This design was run with modified .lib files in place of the original ASAP7 PDK's. Gate delays, capacitances and power were changed (see the excerpt below), so these are not the results of the original ASAP7. The PDK's .lef, .gds and wire RC files are unchanged.

### config.mk
export PLATFORM = asap7
export DESIGN_NAME = mdu_controller
export DESIGN_NICKNAME = d
export VERILOG_FILES = /design/src/rtl/mdu_controller.sv
export SDC_FILE = /design/constraint.sdc
export NUM_CORES = 2
export LEC_CHECK = 0
export BC_NLDM_LIB_FILES = /design/modified/asap7sc7p5t_AO_RVT_FF_nldm_211120.lib /design/modified/asap7sc7p5t_INVBUF_RVT_FF_nldm_220122.lib /design/modified/asap7sc7p5t_OA_RVT_FF_nldm_211120.lib /design/modified/asap7sc7p5t_SIMPLE_RVT_FF_nldm_211120.lib /design/modified/asap7sc7p5t_SEQ_RVT_FF_nldm_220123.lib
export CAP_MARGIN = 20
export CORE_MARGIN = 2.5
export CORE_UTILIZATION = 49
export CORNER = BC
export CTS_BUF_LIST = BUFx2_ASAP7_75t_R
export CTS_CLUSTER_SIZE = 12
export DETAILED_ROUTE_END_ITERATION = 7
export DONT_BUFFER_PORTS = 1
export HOLD_SLACK_MARGIN = 6.0
export PLACE_DENSITY = 0.73
export SYNTH_ARGS = -nofsm -noshare
export SYNTH_HDL_FRONTEND = slang
export SYNTH_SLANG_ARGS = --single-unit
### constraint.sdc
# times in ps, capacitances in fF
create_clock -name clk -period 4110 [get_ports clk]
set_input_delay 616.5 -clock clk [delete_from_list [all_inputs] [get_ports clk]]
set_output_delay 616.5 -clock clk [all_outputs]
set_load 1 [all_outputs]
### src/rtl/mdu_controller.sv
// Iterative 32-bit multiply/divide sequencer that owns the HI/LO registers.
// Optional MDU_FAST_MUL_EN: single-cycle multiplier for MULT/MULTU; divides stay iterative.
module mdu_controller (
  input  logic        clk,
  input  logic        rst,
  input  logic [2:0]  mduOpE,
  input  logic        mduStartE,
  input  logic [31:0] srcAE,
  input  logic [31:0] srcBE,
  input  logic        hiloUseD,
  input  logic        flushE,
  output logic [31:0] hiOut,
  output logic [31:0] loOut,
  output logic        mduBusy,
  output logic        mduStall,
  output logic        mduDone
);

  localparam int unsigned XLEN  = 32;
  localparam int unsigned CNT_W = 5;

  localparam logic [2:0] OP_MULT  = 3'd1;
  localparam logic [2:0] OP_MULTU = 3'd2;
  localparam logic [2:0] OP_DIV   = 3'd3;
  localparam logic [2:0] OP_DIVU  = 3'd4;
  localparam logic [2:0] OP_MTHI  = 3'd5;
  localparam logic [2:0] OP_MTLO  = 3'd6;

  localparam logic [CNT_W-1:0] LAST_CNT = CNT_W'(XLEN - 1);

`ifdef MDU_FAST_MUL_EN
  localparam bit FAST_MUL = 1'b1;
`else
  localparam bit FAST_MUL = 1'b0;
`endif

  typedef enum logic [1:0] {S_IDLE, S_CALC, S_FIX} state_e;

  state_e            state_q, state_d;
  logic [CNT_W-1:0]  cnt_q, cnt_d;
  logic [XLEN-1:0]   opa_q, opa_d;   // multiplicand or divisor
  logic [XLEN-1:0]   opb_q, opb_d;   // multiplier, shifted left each step
  logic [2*XLEN-1:0] acc_q, acc_d;   // product, or {remainder, dividend/quotient}
  logic              is_div_q, is_div_d;
  logic              neg_q_q, neg_q_d;
  logic              neg_r_q, neg_r_d;
  logic [XLEN-1:0]   hi_q, hi_d;
  logic [XLEN-1:0]   lo_q, lo_d;
  logic              done_q, done_d;
  logic              busy_q, busy_d;

  logic              is_signed_c, is_mul_c, is_div_c, accept_c;
  logic [XLEN-1:0]   abs_a_c, abs_b_c;
  logic [2*XLEN-1:0] mul_next_c, fast_prod_c, fast_res_c, prod_fix_c;
  logic [XLEN:0]     div_trial_c, div_rem_c;
  logic              div_ge_c;
  logic [2*XLEN-1:0] div_next_c;

  // Operand decode and sign handling for the issuing instruction
  always_comb begin
    is_signed_c = (mduOpE == OP_MULT) || (mduOpE == OP_DIV);
    is_mul_c    = (mduOpE == OP_MULT) || (mduOpE == OP_MULTU);
    is_div_c    = (mduOpE == OP_DIV)  || (mduOpE == OP_DIVU);
    accept_c    = mduStartE && !flushE && (state_q == S_IDLE);
    abs_a_c     = (is_signed_c && srcAE[XLEN-1]) ? -srcAE : srcAE;
    abs_b_c     = (is_signed_c && srcBE[XLEN-1]) ? -srcBE : srcBE;
    fast_prod_c = (2*XLEN)'(abs_a_c) * (2*XLEN)'(abs_b_c);
    fast_res_c  = (is_signed_c && (srcAE[XLEN-1] ^ srcBE[XLEN-1])) ? -fast_prod_c : fast_prod_c;
  end

  // One shift-add or restoring-divide iteration
  always_comb begin
    mul_next_c  = {acc_q[2*XLEN-2:0], 1'b0} +
                  (opb_q[XLEN-1] ? (2*XLEN)'(opa_q) : (2*XLEN)'(0));
    div_trial_c = {acc_q[2*XLEN-1:XLEN], acc_q[XLEN-1]};
    div_ge_c    = div_trial_c >= {1'b0, opa_q};
    div_rem_c   = div_ge_c ? (div_trial_c - {1'b0, opa_q}) : div_trial_c;
    div_next_c  = {div_rem_c[XLEN-1:0], acc_q[XLEN-2:0], div_ge_c};
    prod_fix_c  = neg_q_q ? -acc_q : acc_q;
  end

  // Next-state and register updates
  always_comb begin
    state_d  = state_q;
    cnt_d    = cnt_q;
    opa_d    = opa_q;
    opb_d    = opb_q;
    acc_d    = acc_q;
    is_div_d = is_div_q;
    neg_q_d  = neg_q_q;
    neg_r_d  = neg_r_q;
    hi_d     = hi_q;
    lo_d     = lo_q;
    done_d   = 1'b0;

    case (state_q)
      S_IDLE: begin
        if (accept_c) begin
          if (is_div_c || (is_mul_c && !FAST_MUL)) begin
            state_d  = S_CALC;
            cnt_d    = '0;
            is_div_d = is_div_c;
            neg_q_d  = is_signed_c && (srcAE[XLEN-1] ^ srcBE[XLEN-1]);
            neg_r_d  = is_signed_c && srcAE[XLEN-1];
            if (is_div_c) begin
              opa_d = abs_b_c;
              opb_d = '0;
              acc_d = (2*XLEN)'(abs_a_c);
            end else begin
              opa_d = abs_a_c;
              opb_d = abs_b_c;
              acc_d = '0;
            end
          end else if (is_mul_c) begin
            hi_d   = fast_res_c[2*XLEN-1:XLEN];
            lo_d   = fast_res_c[XLEN-1:0];
            done_d = 1'b1;
          end else if (mduOpE == OP_MTHI) begin
            hi_d = srcAE;
          end else if (mduOpE == OP_MTLO) begin
            lo_d = srcAE;
          end
        end
      end
      S_CALC: begin
        if (flushE) begin
          state_d = S_IDLE;
        end else begin
          cnt_d = cnt_q + CNT_W'(1);
          acc_d = is_div_q ? div_next_c : mul_next_c;
          opb_d = {opb_q[XLEN-2:0], 1'b0};
          if (cnt_q == LAST_CNT) state_d = S_FIX;
        end
      end
      S_FIX: begin
        state_d = S_IDLE;
        if (!flushE) begin
          done_d = 1'b1;
          if (is_div_q) begin
            lo_d = neg_q_q ? -acc_q[XLEN-1:0] : acc_q[XLEN-1:0];
            hi_d = neg_r_q ? -acc_q[2*XLEN-1:XLEN] : acc_q[2*XLEN-1:XLEN];
          end else begin
            hi_d = prod_fix_c[2*XLEN-1:XLEN];
            lo_d = prod_fix_c[XLEN-1:0];
          end
        end
      end
      default: state_d = S_IDLE;
    endcase

    busy_d = (state_d != S_IDLE);
  end

  always_ff @(posedge clk or negedge rst) begin
    if (!rst) begin
      state_q  <= S_IDLE;
      cnt_q    <= '0;
      opa_q    <= '0;
      opb_q    <= '0;
      acc_q    <= '0;
      is_div_q <= 1'b0;
      neg_q_q  <= 1'b0;
      neg_r_q  <= 1'b0;
      hi_q     <= '0;
      lo_q     <= '0;
      done_q   <= 1'b0;
      busy_q   <= 1'b0;
    end else begin
      state_q  <= state_d;
      cnt_q    <= cnt_d;
      opa_q    <= opa_d;
      opb_q    <= opb_d;
      acc_q    <= acc_d;
      is_div_q <= is_div_d;
      neg_q_q  <= neg_q_d;
      neg_r_q  <= neg_r_d;
      hi_q     <= hi_d;
      lo_q     <= lo_d;
      done_q   <= done_d;
      busy_q   <= busy_d;
    end
  end

  assign hiOut    = hi_q;
  assign loOut    = lo_q;
  assign mduBusy  = busy_q;
  assign mduDone  = done_q;
  assign mduStall = busy_q & hiloUseD;

endmodule

### asap7_excerpts/config.mk
# Some lines of asap7/config.mk
# A value set with ?= is a default, which the design's own settings replace.
export DONT_USE_CELLS          = *x1p*_ASAP7* *xp*_ASAP7*
export DONT_USE_CELLS          += SDF* ICG*
export MIN_ROUTING_LAYER       ?= M2
export MIN_CLK_ROUTING_LAYER   ?= M4
export MAX_ROUTING_LAYER       ?= M7
### asap7_excerpts/tech.lef
# Some lines of asap7/lef/asap7_tech_1x_201209.lef
LAYER M1
  TYPE ROUTING ;
  DIRECTION VERTICAL ;
  PITCH 0.036 ;
  WIDTH 0.018 ;
END M1
LAYER M2
  TYPE ROUTING ;
  DIRECTION HORIZONTAL ;
  WIDTH 0.018 ;
  PITCH 0.045 0.036 ;
END M2
LAYER M3
  TYPE ROUTING ;
  DIRECTION VERTICAL ;
  PITCH 0.036 ;
  WIDTH 0.018 ;
END M3
LAYER M4
  TYPE ROUTING ;
  DIRECTION HORIZONTAL ;
  PITCH 0.048 ;
  WIDTH 0.024 ;
END M4
LAYER M5
  TYPE ROUTING ;
  DIRECTION VERTICAL ;
  PITCH 0.048 ;
  WIDTH 0.024 ;
END M5
LAYER M6
  TYPE ROUTING ;
  DIRECTION HORIZONTAL ;
  PITCH 0.064 ;
  WIDTH 0.032 ;
END M6
LAYER M7
  TYPE ROUTING ;
  DIRECTION VERTICAL ;
  PITCH 0.064 ;
  WIDTH 0.032 ;
  TYPE ROUTING ;
  DIRECTION VERTICAL ;
END M7
# Some lines of asap7/lef/asap7sc7p5t_28_R_1x_220121a.lef
SITE asap7sc7p5t
  CLASS CORE ;
  SIZE 0.054 BY 0.270 ;
END asap7sc7p5t
### asap7_excerpts/setRC.tcl
# Some lines of asap7/setRC.tcl
# Resistance in kohm and capacitance in fF, per um of wire. Final timing uses extracted values instead.
set_layer_rc -layer M2 -resistance 4.62311E-02 -capacitance 1.84542E-01
set_layer_rc -layer M3 -resistance 3.63251E-02 -capacitance 1.53955E-01
set_layer_rc -layer M4 -resistance 2.03083E-02 -capacitance 1.89434E-01
set_layer_rc -layer M5 -resistance 1.93005E-02 -capacitance 1.71593E-01
set_layer_rc -layer M6 -resistance 1.18619E-02 -capacitance 1.76146E-01
set_layer_rc -layer M7 -resistance 1.25311E-02 -capacitance 1.47030E-01
set_wire_rc -signal -resistance 3.23151E-02 -capacitance 1.73323E-01
set_wire_rc -clock -resistance 5.13971E-02 -capacitance 1.44549E-01
### asap7_excerpts/modified/cells.lib
/* modified .lib (not the original values) */
/* An excerpt, not the whole library; the values are the modified ones that the flow read. Cells:
   for some kinds of gate, the type with the most instances after synthesis. Some cells of the worst
   setup path after synthesis are included. Delay tables are given for some arcs of that path, cut
   to the rows and columns near its slews and loads. Where several tables fit an arc's edges, the
   slowest sets its delay; tables that set no delay on this path are left out. The other tables are
   samples, cut to their first index points. Units and nominal conditions, the same in each file,
   are given once. Everything else is left out. */
/* /design/modified/asap7sc7p5t_AO_RVT_FF_nldm_211120.lib (modified) */
library (asap7sc7p5t_AO_RVT_FF_nldm_211120) {
  delay_model : table_lookup;
  capacitive_load_unit (1,ff);
  leakage_power_unit : "1pW";
  time_unit : "1ps";
  voltage_unit : "1V";
  nom_voltage : 0.77;
  lu_table_template (delay_template_7x7_x1) {
    variable_1 : input_net_transition;
    variable_2 : total_output_net_capacitance;
  }
  cell (AO21x1_ASAP7_75t_R) {
    area : 0.08748;
    leakage_power () {
      value : 33.6262;
    }
    pin (Y) {
      direction : output;
      function : "(A1 * A2) + (B)";
      max_capacitance : 46.08;
      timing () {
        related_pin : "A2";
        timing_sense : positive_unate;
        timing_type : combinational;
        cell_fall (delay_template_7x7_x1) {
          index_1 ("10, 20, 40, 80");
          index_2 ("0.72, 1.44, 2.88, 5.76, 11.52");
          values ( \
            "23.5338, 26.9502, 32.8945, 43.8088, 64.9647", \
            "27.6356, 31.0999, 37.0949, 48.0126, 69.2013", \
            "33.4491, 37.0128, 43.0683, 54.2247, 75.5242", \
            "41.8809, 45.6102, 51.8719, 63.0651, 84.4581" \
          );
        }
      }
    }
    pin (A1) {
      direction : input;
      capacitance : 0.632408;
    }
    pin (A2) {
      direction : input;
      capacitance : 0.646856;
    }
    pin (B) {
      direction : input;
      capacitance : 0.647152;
    }
  }
}
/* /design/modified/asap7sc7p5t_INVBUF_RVT_FF_nldm_220122.lib (modified) */
library (asap7sc7p5t_INVBUF_RVT_FF_nldm_211120) {
  lu_table_template (delay_template_7x7_x1) {
    variable_1 : input_net_transition;
    variable_2 : total_output_net_capacitance;
  }
  power_lut_template (power_template_7x7_x1) {
    variable_1 : input_transition_time;
    variable_2 : total_output_net_capacitance;
  }
  cell (BUFx2_ASAP7_75t_R) {
    area : 0.0729;
    leakage_power () {
      value : 64.3642;
    }
    pin (Y) {
      direction : output;
      function : "A";
      max_capacitance : 92.16;
      timing () {
        related_pin : "A";
        timing_sense : positive_unate;
        timing_type : combinational;
        cell_fall (delay_template_7x7_x1) {
          index_1 ("5, 10");
          index_2 ("2.88, 5.76");
          values ( \
            "18.8827, 23.4994", \
            "20.8666, 25.4479" \
          );
        }
      }
    }
    pin (A) {
      direction : input;
      capacitance : 0.623205;
    }
  }
  cell (INVx1_ASAP7_75t_R) {
    area : 0.04374;
    leakage_power () {
      value : 22.5052;
    }
    pin (Y) {
      direction : output;
      function : "!A";
      max_capacitance : 46.08;
      timing () {
        related_pin : "A";
        timing_sense : negative_unate;
        timing_type : combinational;
        cell_rise (delay_template_7x7_x1) {
          index_1 ("5, 10");
          index_2 ("0.72, 1.44, 2.88");
          values ( \
            "7.1558, 9.8767, 15.2047", \
            "9.19217, 12.1936, 17.4976" \
          );
        }
      }
      internal_power () {
        related_pin : "A";
        rise_power (power_template_7x7_x1) {
          index_1 ("5, 10, 20");
          index_2 ("0.72, 1.44");
          values ( \
            "0.262272, 0.270115", \
            "0.252522, 0.257243", \
            "0.255928, 0.257772" \
          );
        }
      }
    }
    pin (A) {
      direction : input;
      capacitance : 0.540136;
    }
  }
}
/* /design/modified/asap7sc7p5t_OA_RVT_FF_nldm_211120.lib (modified) */
library (asap7sc7p5t_OA_RVT_FF_nldm_211120) {
  lu_table_template (delay_template_7x7_x1) {
    variable_1 : input_net_transition;
    variable_2 : total_output_net_capacitance;
  }
  cell (OA21x2_ASAP7_75t_R) {
    area : 0.10206;
    leakage_power () {
      value : 48.5411;
    }
    pin (Y) {
      direction : output;
      function : "(A1 * B) + (A2 * B)";
      max_capacitance : 92.16;
    }
    pin (A1) {
      direction : input;
      capacitance : 0.612173;
    }
    pin (A2) {
      direction : input;
      capacitance : 0.642005;
    }
    pin (B) {
      direction : input;
      capacitance : 0.629958;
    }
  }
  cell (OA222x2_ASAP7_75t_R) {
    area : 0.17496;
    pin (Y) {
      direction : output;
      function : "(A1 * B1 * C1) + (A1 * B1 * C2) + (A1 * B2 * C1) + (A1 * B2 * C2) + (A2 * B1 * C1) + (A2 * B1 * C2) + (A2 * B2 * C1) + (A2 * B2 * C2)";
      max_capacitance : 92.16;
      timing () {
        related_pin : "B2";
        timing_sense : positive_unate;
        timing_type : combinational;
        when : "(!A1 * A2 * !B1 * !C1 * C2)";
        cell_rise (delay_template_7x7_x1) {
          index_1 ("10, 20");
          index_2 ("1.44, 2.88");
          values ( \
            "42.4002, 47.2826", \
            "45.7341, 50.634" \
          );
        }
      }
    }
    pin (A1) {
      direction : input;
      capacitance : 0.64632;
    }
    pin (A2) {
      direction : input;
      capacitance : 0.603267;
    }
    pin (B1) {
      direction : input;
      capacitance : 0.602047;
    }
    pin (B2) {
      direction : input;
      capacitance : 0.556954;
    }
    pin (C1) {
      direction : input;
      capacitance : 0.605522;
    }
    pin (C2) {
      direction : input;
      capacitance : 0.572467;
    }
  }
}
/* /design/modified/asap7sc7p5t_SIMPLE_RVT_FF_nldm_211120.lib (modified) */
library (asap7sc7p5t_SIMPLE_RVT_FF_nldm_250407) {
  lu_table_template (delay_template_7x7) {
    variable_1 : input_net_transition;
    variable_2 : total_output_net_capacitance;
  }
  power_lut_template (power_template_7x7) {
    variable_1 : input_transition_time;
    variable_2 : total_output_net_capacitance;
  }
  cell (AND2x2_ASAP7_75t_R) {
    area : 0.08748;
    cell_leakage_power : 68.5421;
    leakage_power () {
      value : 68.5421;
    }
    pin (Y) {
      direction : output;
      function : "(A * B)";
      max_capacitance : 92.16;
    }
    pin (A) {
      direction : input;
      capacitance : 0.435456;
    }
    pin (B) {
      direction : input;
      capacitance : 0.444298;
    }
  }
  cell (AND4x1_ASAP7_75t_R) {
    area : 0.10206;
    pin (Y) {
      direction : output;
      function : "(A * B * C * D)";
      max_capacitance : 46.08;
      timing () {
        related_pin : "B";
        timing_sense : positive_unate;
        timing_type : combinational;
        cell_rise (delay_template_7x7) {
          index_1 ("40, 80");
          index_2 ("1.44, 2.88");
          values ( \
            "29.8673, 34.9022", \
            "34.667, 39.7502" \
          );
        }
      }
    }
    pin (A) {
      direction : input;
      capacitance : 0.506344;
    }
    pin (B) {
      direction : input;
      capacitance : 0.472671;
    }
    pin (C) {
      direction : input;
      capacitance : 0.471325;
    }
    pin (D) {
      direction : input;
      capacitance : 0.485143;
    }
  }
  cell (FAx1_ASAP7_75t_R) {
    area : 0.20412;
    cell_leakage_power : 87.258;
    leakage_power () {
      value : 87.258;
    }
    pin (CON) {
      direction : output;
      function : "(!A * !B) + (!A * !CI) + (!B * !CI)";
      max_capacitance : 46.08;
      timing () {
        related_pin : "A";
        timing_sense : negative_unate;
        timing_type : combinational;
        cell_rise (delay_template_7x7) {
          index_1 ("5, 10, 20");
          index_2 ("0.72, 1.44, 2.88");
          values ( \
            "16.9958, 21.5695, 30.6163", \
            "18.6345, 23.2235, 32.2972", \
            "21.6321, 26.2209, 35.3175" \
          );
        }
      }
      internal_power () {
        related_pin : "CI";
        rise_power (power_template_7x7) {
          index_1 ("5, 10");
          index_2 ("0.72, 1.44");
          values ( \
            "0.766763, 0.772043", \
            "0.755479, 0.76376" \
          );
        }
      }
    }
    pin (SN) {
      direction : output;
      function : "(A * B * !CI) + (A * !B * CI) + (!A * B * CI) + (!A * !B * !CI)";
      max_capacitance : 46.08;
    }
    pin (A) {
      direction : input;
      capacitance : 2.00241;
    }
    pin (B) {
      direction : input;
      capacitance : 2.19714;
    }
    pin (CI) {
      direction : input;
      capacitance : 1.61826;
    }
  }
  cell (NAND2x1_ASAP7_75t_R) {
    area : 0.08748;
    cell_leakage_power : 30.6696;
    leakage_power () {
      value : 30.6696;
    }
    pin (Y) {
      direction : output;
      function : "(!A) + (!B)";
      max_capacitance : 46.08;
      timing () {
        related_pin : "B";
        timing_sense : negative_unate;
        timing_type : combinational;
        cell_rise (delay_template_7x7) {
          index_1 ("10, 20, 40");
          index_2 ("1.44, 2.88");
          values ( \
            "10.313, 14.4458", \
            "13.3536, 17.9554", \
            "17.6696, 23.7109" \
          );
        }
      }
    }
    pin (A) {
      direction : input;
      capacitance : 1.15451;
    }
    pin (B) {
      direction : input;
      capacitance : 1.15619;
    }
  }
  cell (NOR2x1_ASAP7_75t_R) {
    area : 0.08748;
    cell_leakage_power : 25.6888;
    leakage_power () {
      value : 25.6888;
    }
    pin (Y) {
      direction : output;
      function : "(!A * !B)";
      max_capacitance : 46.08;
      timing () {
        related_pin : "A";
        timing_sense : negative_unate;
        timing_type : combinational;
        cell_fall (delay_template_7x7) {
          index_1 ("10, 20, 40");
          index_2 ("0.72, 1.44");
          values ( \
            "14.9153, 18.0868", \
            "18.9526, 22.9729", \
            "24.3964, 29.6872" \
          );
        }
      }
    }
    pin (A) {
      direction : input;
      capacitance : 1.02407;
    }
    pin (B) {
      direction : input;
      capacitance : 1.03794;
    }
  }
  cell (OR2x2_ASAP7_75t_R) {
    area : 0.08748;
    cell_leakage_power : 52.3315;
    leakage_power () {
      value : 52.3315;
    }
    pin (Y) {
      direction : output;
      function : "(A) + (B)";
      max_capacitance : 92.16;
    }
    pin (A) {
      direction : input;
      capacitance : 0.43633;
    }
    pin (B) {
      direction : input;
      capacitance : 0.434752;
    }
  }
  cell (OR5x1_ASAP7_75t_R) {
    area : 0.11664;
    pin (Y) {
      direction : output;
      function : "(A) + (B) + (C) + (D) + (E)";
      max_capacitance : 46.08;
      timing () {
        related_pin : "E";
        timing_sense : positive_unate;
        timing_type : combinational;
        cell_fall (delay_template_7x7) {
          index_1 ("5, 10, 20");
          index_2 ("0.72, 1.44, 2.88, 5.76");
          values ( \
            "39.3854, 43.3543, 49.7938, 60.4199", \
            "40.4299, 44.3889, 50.842, 61.4601", \
            "42.2479, 46.21, 52.6541, 63.2564" \
          );
        }
      }
    }
    pin (A) {
      direction : input;
      capacitance : 0.431178;
    }
    pin (B) {
      direction : input;
      capacitance : 0.397083;
    }
    pin (C) {
      direction : input;
      capacitance : 0.39556;
    }
    pin (D) {
      direction : input;
      capacitance : 0.395869;
    }
    pin (E) {
      direction : input;
      capacitance : 0.426853;
    }
  }
  cell (TIEHIx1_ASAP7_75t_R) {
    area : 0.04374;
    cell_leakage_power : 0.406478;
    leakage_power () {
      value : 0.406478;
    }
    pin (H) {
      direction : output;
      function : "1";
    }
  }
  cell (XNOR2x2_ASAP7_75t_R) {
    area : 0.16038;
    cell_leakage_power : 55.5714;
    leakage_power () {
      value : 55.5714;
    }
    pin (Y) {
      direction : output;
      function : "(A * B) + (!A * !B)";
      max_capacitance : 92.16;
    }
    pin (A) {
      direction : input;
      capacitance : 0.941549;
    }
    pin (B) {
      direction : input;
      capacitance : 0.882476;
    }
  }
  cell (XOR2x2_ASAP7_75t_R) {
    area : 0.16038;
    pin (Y) {
      direction : output;
      function : "(A * !B) + (!A * B)";
      max_capacitance : 92.16;
      timing () {
        related_pin : "B";
        timing_sense : positive_unate;
        timing_type : combinational;
        when : "!A";
        cell_fall (delay_template_7x7) {
          index_1 ("20, 40");
          index_2 ("1.44, 2.88, 5.76");
          values ( \
            "26.0828, 29.0938, 34.0517", \
            "30.6715, 33.7506, 38.7894" \
          );
        }
      }
    }
    pin (A) {
      direction : input;
      capacitance : 0.866369;
    }
    pin (B) {
      direction : input;
      capacitance : 0.941114;
    }
  }
}
/* /design/modified/asap7sc7p5t_SEQ_RVT_FF_nldm_220123.lib (modified) */
library (asap7sc7p5t_SEQ_RVT_FF_nldm_220123) {
  lu_table_template (delay_template_7x7) {
    variable_1 : input_net_transition;
    variable_2 : total_output_net_capacitance;
  }
  power_lut_template (passive_power_template_7x1) {
    variable_1 : input_transition_time;
  }
  cell (DFFASRHQNx1_ASAP7_75t_R) {
    area : 0.37908;
    leakage_power () {
      value : 120.123;
    }
    pin (QN) {
      direction : output;
      function : "IQN";
      max_capacitance : 46.08;
      timing () {
        related_pin : "CLK";
        timing_sense : non_unate;
        timing_type : rising_edge;
        cell_rise (delay_template_7x7) {
          index_1 ("5, 10, 20");
          index_2 ("0.72, 1.44, 2.88");
          values ( \
            "66.1296, 72.4517, 82.8867", \
            "68.8416, 75.1818, 85.6218", \
            "73.6886, 80.0295, 90.4686" \
          );
        }
      }
    }
    pin (CLK) {
      direction : input;
      capacitance : 0.412585;
      internal_power () {
        when : "(!D * !RESETN * !SETN * !QN)";
        rise_power (passive_power_template_7x1) {
          index_1 ("5, 10");
          values ( \
            "0.545235, 0.537346" \
          );
        }
      }
    }
    pin (D) {
      direction : input;
      capacitance : 0.511212;
    }
    pin (RESETN) {
      direction : input;
      capacitance : 0.658385;
    }
    pin (SETN) {
      direction : input;
      capacitance : 0.954857;
    }
    ff (IQN,IQNN) {
      clear : "!SETN";
      clocked_on : "CLK";
      next_state : "!D";
      preset : "!RESETN";
    }
  }
}
The following results are with the modified .lib, not the original.
Yosys cells after proc, flatten, opt, wreduce, memory -nomap -nowiden
Cells that the tools add are included.

Register bits: 204. Bits of input ports: 72. Output and inout port bits: 67. Logic and storage cells: 109.

Add/subtract/negate cells: 9. Multipliers: 1. Order comparisons: 1. Equal/unequal tests: 17. Multiplexer cells: 49. Bitwise operators: 2. Reduce and logical (&&, ||, !) cells: 18.

Operators by type and width (count): $mux W32 (25); $mux W64 (6); $pmux W32 S2 (3); $neg A32 Y32 (4); $neg A64 Y64 (2); $pmux W64 S2 (1); $add A64 B32 Y64 (1); $mul A32 B32 Y64 (1); $ge A33 B32 Y1 (1); $sub A32 B32 Y32 (1); $mux W5 (3); $pmux W5 S2 (1); $eq A3 B3 Y1 const B (3); $mux W2 (4); $ne A2 B2 Y1 const B (4); $eq A3 B2 Y1 const B (2); $ne A3 B2 Y1 const B (2); $reduce_and A6 Y1 (1); $reduce_bool A2 Y1 (3); $add A5 B1 Y5 const B (1); $eq A5 B5 Y1 const B (1); $logic_and A1 B1 Y1 (5); $reduce_and A5 Y1 (1); $logic_or A1 B1 Y1 (4); other kinds (14) (17).

Longest topological paths before layout
Word-level depth: 11. Gate-level depth with buffers: 47. Gate-level depth less buffers: 45.

Least setup slack after synthesis
Ideal clock, no wire load.

Path type: input -> register. Start: input srcAE[0]. End: register hi_q[22], in the netlist hiOut[22]. Library setup time: 27.3 ps. Data arrival time: 2074.3 ps. Data required time: 4082.7 ps. Setup slack: 2008.4 ps. Stages: 44. Path buffers: 3. Cells stage by stage: BUFx2 -> OR5x1 -> OR4x1 -> OR4x1 -> OR2x2 -> OR5x1 -> OR3x1 -> OR3x1 -> OR3x1 -> OR4x1 -> OR3x1 -> AO21x1 -> BUFx2 -> BUFx2 -> NOR2x1 -> FAx1 -> INVx1 -> FAx1 -> [8 not listed] -> INVx1 -> FAx1 -> INVx1 -> FAx1 -> XNOR2x2 -> NOR2x1 -> NAND2x1 -> NOR2x1 -> AO221x1 -> AO21x1 -> XOR2x2 -> NOR3x1 -> AND4x1 -> AND5x1 -> NOR2x1 -> XNOR2x2 -> OA21x2 -> OA222x2.

Longest elaborated chain between the ends: 9.

Ends and longest elaborated chain: from (decl) (line 8) `input logic [31:0] srcAE,`; $neg A32 Y32 (line 65) `abs_a_c = (is_signed_c && srcAE[XLEN-1]) ? -srcAE : srcAE;`; $mux W32 (*) (line 65); $mul A32 B32 Y64 (*) (line 67) `fast_prod_c = (2*XLEN)'(abs_a_c) * (2*XLEN)'(abs_b_c);`; $neg A64 Y64 (line 68) `fast_res_c = (is_signed_c && (srcAE[XLEN-1] ^ srcBE[XLEN-1])) ? -fast_prod_c : fast_prod_c;`; $mux W64 (*) (line 68); $mux W32 (*) (line 114) `end else if (is_mul_c) begin`; $mux W32 (*) (line 99) `if (is_div_c || (is_mul_c && !FAST_MUL)) begin`; $mux W32 (*) (line 98) `if (accept_c) begin`; $pmux W32 S2 (*) (line 96) `case (state_q)`; to (signal assigned) (line 177) `hi_q <= hi_d;`; to (decl) (line 47) `logic [XLEN-1:0] hi_q, hi_d;`.

Mark *: on every way between the ends. The rest lies on a longest branch, timed or not. The select of a mux whose other input is x is not followed. A chain may end at the register's enable or synchronous reset.

Final worst setup path
Start: input srcBE[0]. End: register hi_q[22], in the netlist hiOut[22].

Longest elaborated chain between the ends: 9.

Ends and longest elaborated chain: from (decl) (line 9) `input logic [31:0] srcBE,`; $neg A32 Y32 (line 66) `abs_b_c = (is_signed_c && srcBE[XLEN-1]) ? -srcBE : srcBE;`; $mux W32 (*) (line 66); $mul A32 B32 Y64 (*) (line 67); $neg A64 Y64 (line 68); $mux W64 (*) (line 68); $mux W32 (*) (line 114); $mux W32 (*) (line 99); $mux W32 (*) (line 98); $pmux W32 S2 (*) (line 96).

Marked as above.

Use of the excerpt's cells after synthesis
Instances and area: INVx1 (count 1694, area of all instances 74.096 um^2); FAx1 (count 876, area of all instances 178.809 um^2); NOR2x1 (count 688, area of all instances 60.186 um^2); BUFx2 (count 665, area of all instances 48.478 um^2); XNOR2x2 (count 443, area of all instances 71.048 um^2); OR2x2 (count 429, area of all instances 37.529 um^2); AND2x2 (count 364, area of all instances 31.843 um^2); AO21x1 (count 314, area of all instances 27.469 um^2); NAND2x1 (count 218, area of all instances 19.071 um^2); DFFASRHQNx1 (count 204, area of all instances 77.332 um^2); OA21x2 (count 198, area of all instances 20.208 um^2); XOR2x2 (count 196, area of all instances 31.434 um^2); OA222x2 (count 72, area of all instances 12.597 um^2); AND4x1 (count 63, area of all instances 6.430 um^2); OR5x1 (count 12, area of all instances 1.400 um^2); TIEHIx1 (count 1, area of all instances 0.044 um^2); other types (30) (count 904, area of all instances 104.495 um^2); all cells (count 7341, area of all instances 802.469 um^2).

Worst setup path after synthesis, arc by arc
Ideal clock, no wire load.

Path type: input -> register. Input arrival: 616.5 ps.

Arc by arc: BUFx2 (timing arc A->Y, edge in and out fall->fall, slew at the input 0.0 ps, fanout 9, output load 5.13 fF, arc delay 20.5 ps, output arrival 637.0 ps); OR5x1 (timing arc B->Y, edge in and out fall->fall, slew at the input 19.1 ps, fanout 4, output load 1.84 fF, arc delay 43.8 ps, output arrival 680.8 ps); OR4x1 (timing arc C->Y, edge in and out fall->fall, slew at the input 21.7 ps, fanout 4, output load 2.06 fF, arc delay 41.0 ps, output arrival 721.8 ps); OR4x1 (timing arc D->Y, edge in and out fall->fall, slew at the input 20.9 ps, fanout 2, output load 0.88 fF, arc delay 35.7 ps, output arrival 757.5 ps); OR2x2 (timing arc B->Y, edge in and out fall->fall, slew at the input 13.5 ps, fanout 4, output load 2.00 fF, arc delay 24.7 ps, output arrival 782.1 ps); OR5x1 (timing arc E->Y, edge in and out fall->fall, slew at the input 11.8 ps, fanout 3, output load 1.58 fF, arc delay 45.3 ps, output arrival 827.5 ps); OR3x1 (timing arc C->Y, edge in and out fall->fall, slew at the input 20.0 ps, fanout 3, output load 1.58 fF, arc delay 31.6 ps, output arrival 859.1 ps); OR3x1 (timing arc C->Y, edge in and out fall->fall, slew at the input 16.0 ps, fanout 3, output load 1.58 fF, arc delay 30.8 ps, output arrival 889.9 ps); OR3x1 (timing arc C->Y, edge in and out fall->fall, slew at the input 16.0 ps, fanout 4, output load 2.06 fF, arc delay 32.5 ps, output arrival 922.4 ps); OR4x1 (timing arc D->Y, edge in and out fall->fall, slew at the input 18.8 ps, fanout 5, output load 3.85 fF, arc delay 47.3 ps, output arrival 969.7 ps); OR3x1 (timing arc C->Y, edge in and out fall->fall, slew at the input 31.6 ps, fanout 2, output load 1.76 fF, arc delay 34.2 ps, output arrival 1004.0 ps); AO21x1 (timing arc A2->Y, edge in and out fall->fall, slew at the input 17.5 ps, fanout 3, output load 1.55 fF, arc delay 30.5 ps, output arrival 1034.5 ps); [24 not listed]; NAND2x1 (timing arc B->Y, edge in and out fall->rise, slew at the input 38.1 ps, fanout 2, output load 1.53 fF, arc delay 17.6 ps, output arrival 1731.7 ps); NOR2x1 (timing arc A->Y, edge in and out rise->fall, slew at the input 20.2 ps, fanout 1, output load 0.58 fF, arc delay 18.2 ps, output arrival 1749.9 ps); AO221x1 (timing arc B1->Y, edge in and out fall->fall, slew at the input 18.8 ps, fanout 2, output load 1.91 fF, arc delay 42.0 ps, output arrival 1791.9 ps); AO21x1 (timing arc A2->Y, edge in and out fall->fall, slew at the input 23.1 ps, fanout 4, output load 4.00 fF, arc delay 42.3 ps, output arrival 1834.2 ps); XOR2x2 (timing arc B->Y, edge in and out fall->fall, slew at the input 35.9 ps, fanout 4, output load 4.24 fF, arc delay 35.2 ps, output arrival 1869.4 ps); NOR3x1 (timing arc B->Y, edge in and out fall->rise, slew at the input 18.6 ps, fanout 4, output load 3.12 fF, arc delay 31.5 ps, output arrival 1900.9 ps); AND4x1 (timing arc B->Y, edge in and out rise->rise, slew at the input 48.0 ps, fanout 4, output load 2.75 fF, arc delay 35.4 ps, output arrival 1936.3 ps); AND5x1 (timing arc D->Y, edge in and out rise->rise, slew at the input 23.5 ps, fanout 1, output load 1.04 fF, arc delay 33.0 ps, output arrival 1969.3 ps); NOR2x1 (timing arc B->Y, edge in and out rise->fall, slew at the input 14.7 ps, fanout 1, output load 0.80 fF, arc delay 14.3 ps, output arrival 1983.6 ps); XNOR2x2 (timing arc B->Y, edge in and out fall->rise, slew at the input 26.0 ps, fanout 1, output load 0.64 fF, arc delay 28.3 ps, output arrival 2011.9 ps); OA21x2 (timing arc A2->Y, edge in and out rise->rise, slew at the input 7.9 ps, fanout 1, output load 0.56 fF, arc delay 23.0 ps, output arrival 2034.9 ps); OA222x2 (timing arc B2->Y, edge in and out rise->rise, slew at the input 10.5 ps, fanout 1, output load 0.51 fF, arc delay 39.4 ps, output arrival 2074.3 ps).

Data arrival time: 2074.3 ps. Data required time: 4082.7 ps. Setup slack: 2008.4 ps.

The following results are with the modified .lib, not the original.
==> reports/metrics.csv <==
metric,value,unit
status,finished with violations,
failed_checks,slew limit,
ys.flop_type,DFFASRHQNx1,
drt-pass1-iter-count,6,
wl_m4,4400,microns
num_rows,149,
fin_nets,7892,
path_clk_slew,23,ps
netlist_area,802,sq um
nFillCells,8226,
postCtsHoldBufs,0,
post-route-period-util,52.8,%
fin_setup_tns,0,ps
cts_tree,built,
wl_per_cell,3.02,microns
die_h,45.5,microns
max_cap_violations,0,
crit_top_cell,FAx1,
initial_utilization,49.4,%
syn-instance-count,7341,
slew_headroom,-2.81,%
hold_class,reg -> reg,
yosys.cell_types.count,46,
endpoint_kind,flop,
via_count,59826,
drive_above_1_share,28.9,%
final.min_clock_period,2170,ps
arrival,2243,ps
ctsLongestPathBuffers,3,
wl,22100,microns
avgSynthCellArea,0.109,sq um
clkSinkCount,204,
finalHoldViolations,0,
fin_skew,12.8,ps
worst_ep_required_time,4183,ps
synth-seq-cells,204,
clk_latency,101,ps
dpl.hpwl,17200,microns
yosysWarnings,1,
crit_family,simple AND/OR/NAND/NOR gates,
grt_pass1_wl,32500,microns
crit_buf_inv,7,
critPathSlowestCell,FAx1,
port_buffers,0,
die_area,0.00207,sq mm
core,0.00162,sq mm
crit_path_start_kind,input port,
rsz0062_at_grt,false,
cts_root_buf,BUFx2,
grt_max_degree,160,
grtUsageTotal,12.7,%
wl_m3,10600,microns
cts_buffers,34,
crit_path_max_fanout,35,
worstSetupPathType,in -> reg,
cts_resized,0,
cts_setup_buffers,0,
grt_pass1_vias,54530,
max_stage_delay,108,ps
detail_route.drc_violations,0,
setup_viol,0,
cts_max_level,2,
area_growth,-2.71,%
ant_nets,0,
ios,139,
max_freq,461,MHz
via_per_inst,8.15,
wl_m2,6280,microns
antenna_cells,0,
worst_pin_slew,329,ps
grt_overflow,0,
async_flop_share,100,%
die_w,45.5,microns
drtIter0Drc,1522,
seq_area_frac_synth,9.64,%
gp_congestion,0.640,
finalMaxSlewViolations,21,
==> synth_stat cells, drive strengths merged (3+ instances only) <==
master	number	area, sq um
OR2	429	37.5
AO32	33	3.85
INV	1694	74.1
AOI221	5	1.02
AO222	3	0.525
OAI22	20	2.92
FA	876	179
AOI21	74	8.63
XOR2	196	31.4
OA31	8	1.75
OR3	168	14.7
AND2	364	31.8
NAND2	218	19.1
NOR2	688	60.2
OR5	13	1.53
OA21	198	20.2
OAI21	63	7.35
AO31	9	2.10
NAND3	7	1.12
XNOR2	446	71.6
OA211	80	9.33
AOI211	8	1.40
AO21	314	27.5
MAJ	98	12.9
OR4	41	4.18
OA22	7	1.02
AND5	27	3.50
AO211	5	1.17
NOR3	9	1.44
OA222	72	12.6
AND3	149	13.0
BUF	677	49.8
AO22	16	2.10
AND4	63	6.43
AO221	53	7.74
DFFASRHQN	204	77.3
==> layout by cell type (no fill, tap or decap), types with 74 or more instances in the layout <==
cell / Yosys / layout
AOI21x1: 74 / 74
TIEHIx1: 1 / 204
OR2x2: 429 / 429
NAND2x1: 218 / 217
XNOR2x2: 443 / 443
AND3x1: 149 / 149
AND2x2: 364 / 364
OA211x2: 80 / 80
AO21x1: 314 / 313
MAJx2: 98 / 98
FAx1: 876 / 876
XOR2x2: 196 / 196
OR3x1: 168 / 168
INVx1: 1694 / 1700
NOR2x1: 688 / 688
DFFASRHQNx1: 204 / 204
OA21x2: 198 / 198
==> per-stage QoR <==
stage,instances,instance area (sq um),worst slack [ps],hold slack [ps],util (%)
after floorplan,7544,811,2008,67.0,-
after global placement,7280,776,1884,69.6,47.8
after detailed placement,7280,776,1853,71.1,47.8
after CTS,7337,780,1953,71.1,48.0
after global routing,7338,781,1889,71.8,48.0
final,7338,781,1940,70.4,48.0
==> per-layer routing <==
layer / GRT usage [%] / part of all wire, % / vias up
M1: - / - / 19230
M4: 6.21 / 20 / 557
M3: 25.4 / 48 / 6100
M5: 2.80 / 3.6 / 31
M2: 27.4 / 28 / 33903
M6: 0.119 / 0.19 / 5
M7: 0.0616 / 0.059 / -
==> logic make-up after synthesis <==
kind of cell / synth area share [%]
AO/OA/AOI/OAI: 14.0
other: 0.00545
XOR/XNOR: 12.8
buffers and inverters: 15.4
adder cells (fa/ha/maj): 23.9
flip-flops: 9.64
AND/OR/NAND/NOR: 24.2
==> final timing paths <==
| kind | from | endpoint | slack (ps) | cells past startpoint |
|---|---|---|---|---|
| worst max-delay path | srcBE[0] | hiOut[22]$_DFFE_PN0P_ | 1940 | 42 |
| worst min-delay path | loOut[6]$_DFFE_PN0P_ | loOut[6]$_DFFE_PN0P_ | 70 | 1 |
| worst max register to register | opb_q[31]$_DFFE_PN0P_ | acc_q[31]$_DFFE_PN0P_ | 3007 | 24 |
| worst min register to register | loOut[6]$_DFFE_PN0P_ | loOut[6]$_DFFE_PN0P_ | 70 | 1 |
| max in group asynchronous | rst | opb_q[25]$_DFFE_PN0P_ | 3402 | 2 |
| min in group asynchronous | rst | mduBusy$_DFF_PN0_ | 473 | 0 |
==> state kept, by name (all words and copies together), names as in the netlist, 2 cells and up <==
name     flops
state_q      2
opb_q       32
loOut       32
cnt_q        5
opa_q       32
acc_q       64
hiOut       32
==> cell type report <==
type,count,area (sq um),area share (%)
clock buffer,43,3.13,0.402
clock inverter,14,0.773,0.0990
inverter,1694,74.1,9.49
multi-input combinational,4765,601,77.0
sequential,204,77.3,9.91
tap,373,10.9,1.39
tie,204,8.92,1.14
timing repair buffer,41,4.23,0.542
Power is not shown: default switching activity piles up to over one toggle a cycle in this logic, so the estimate is an artifact.
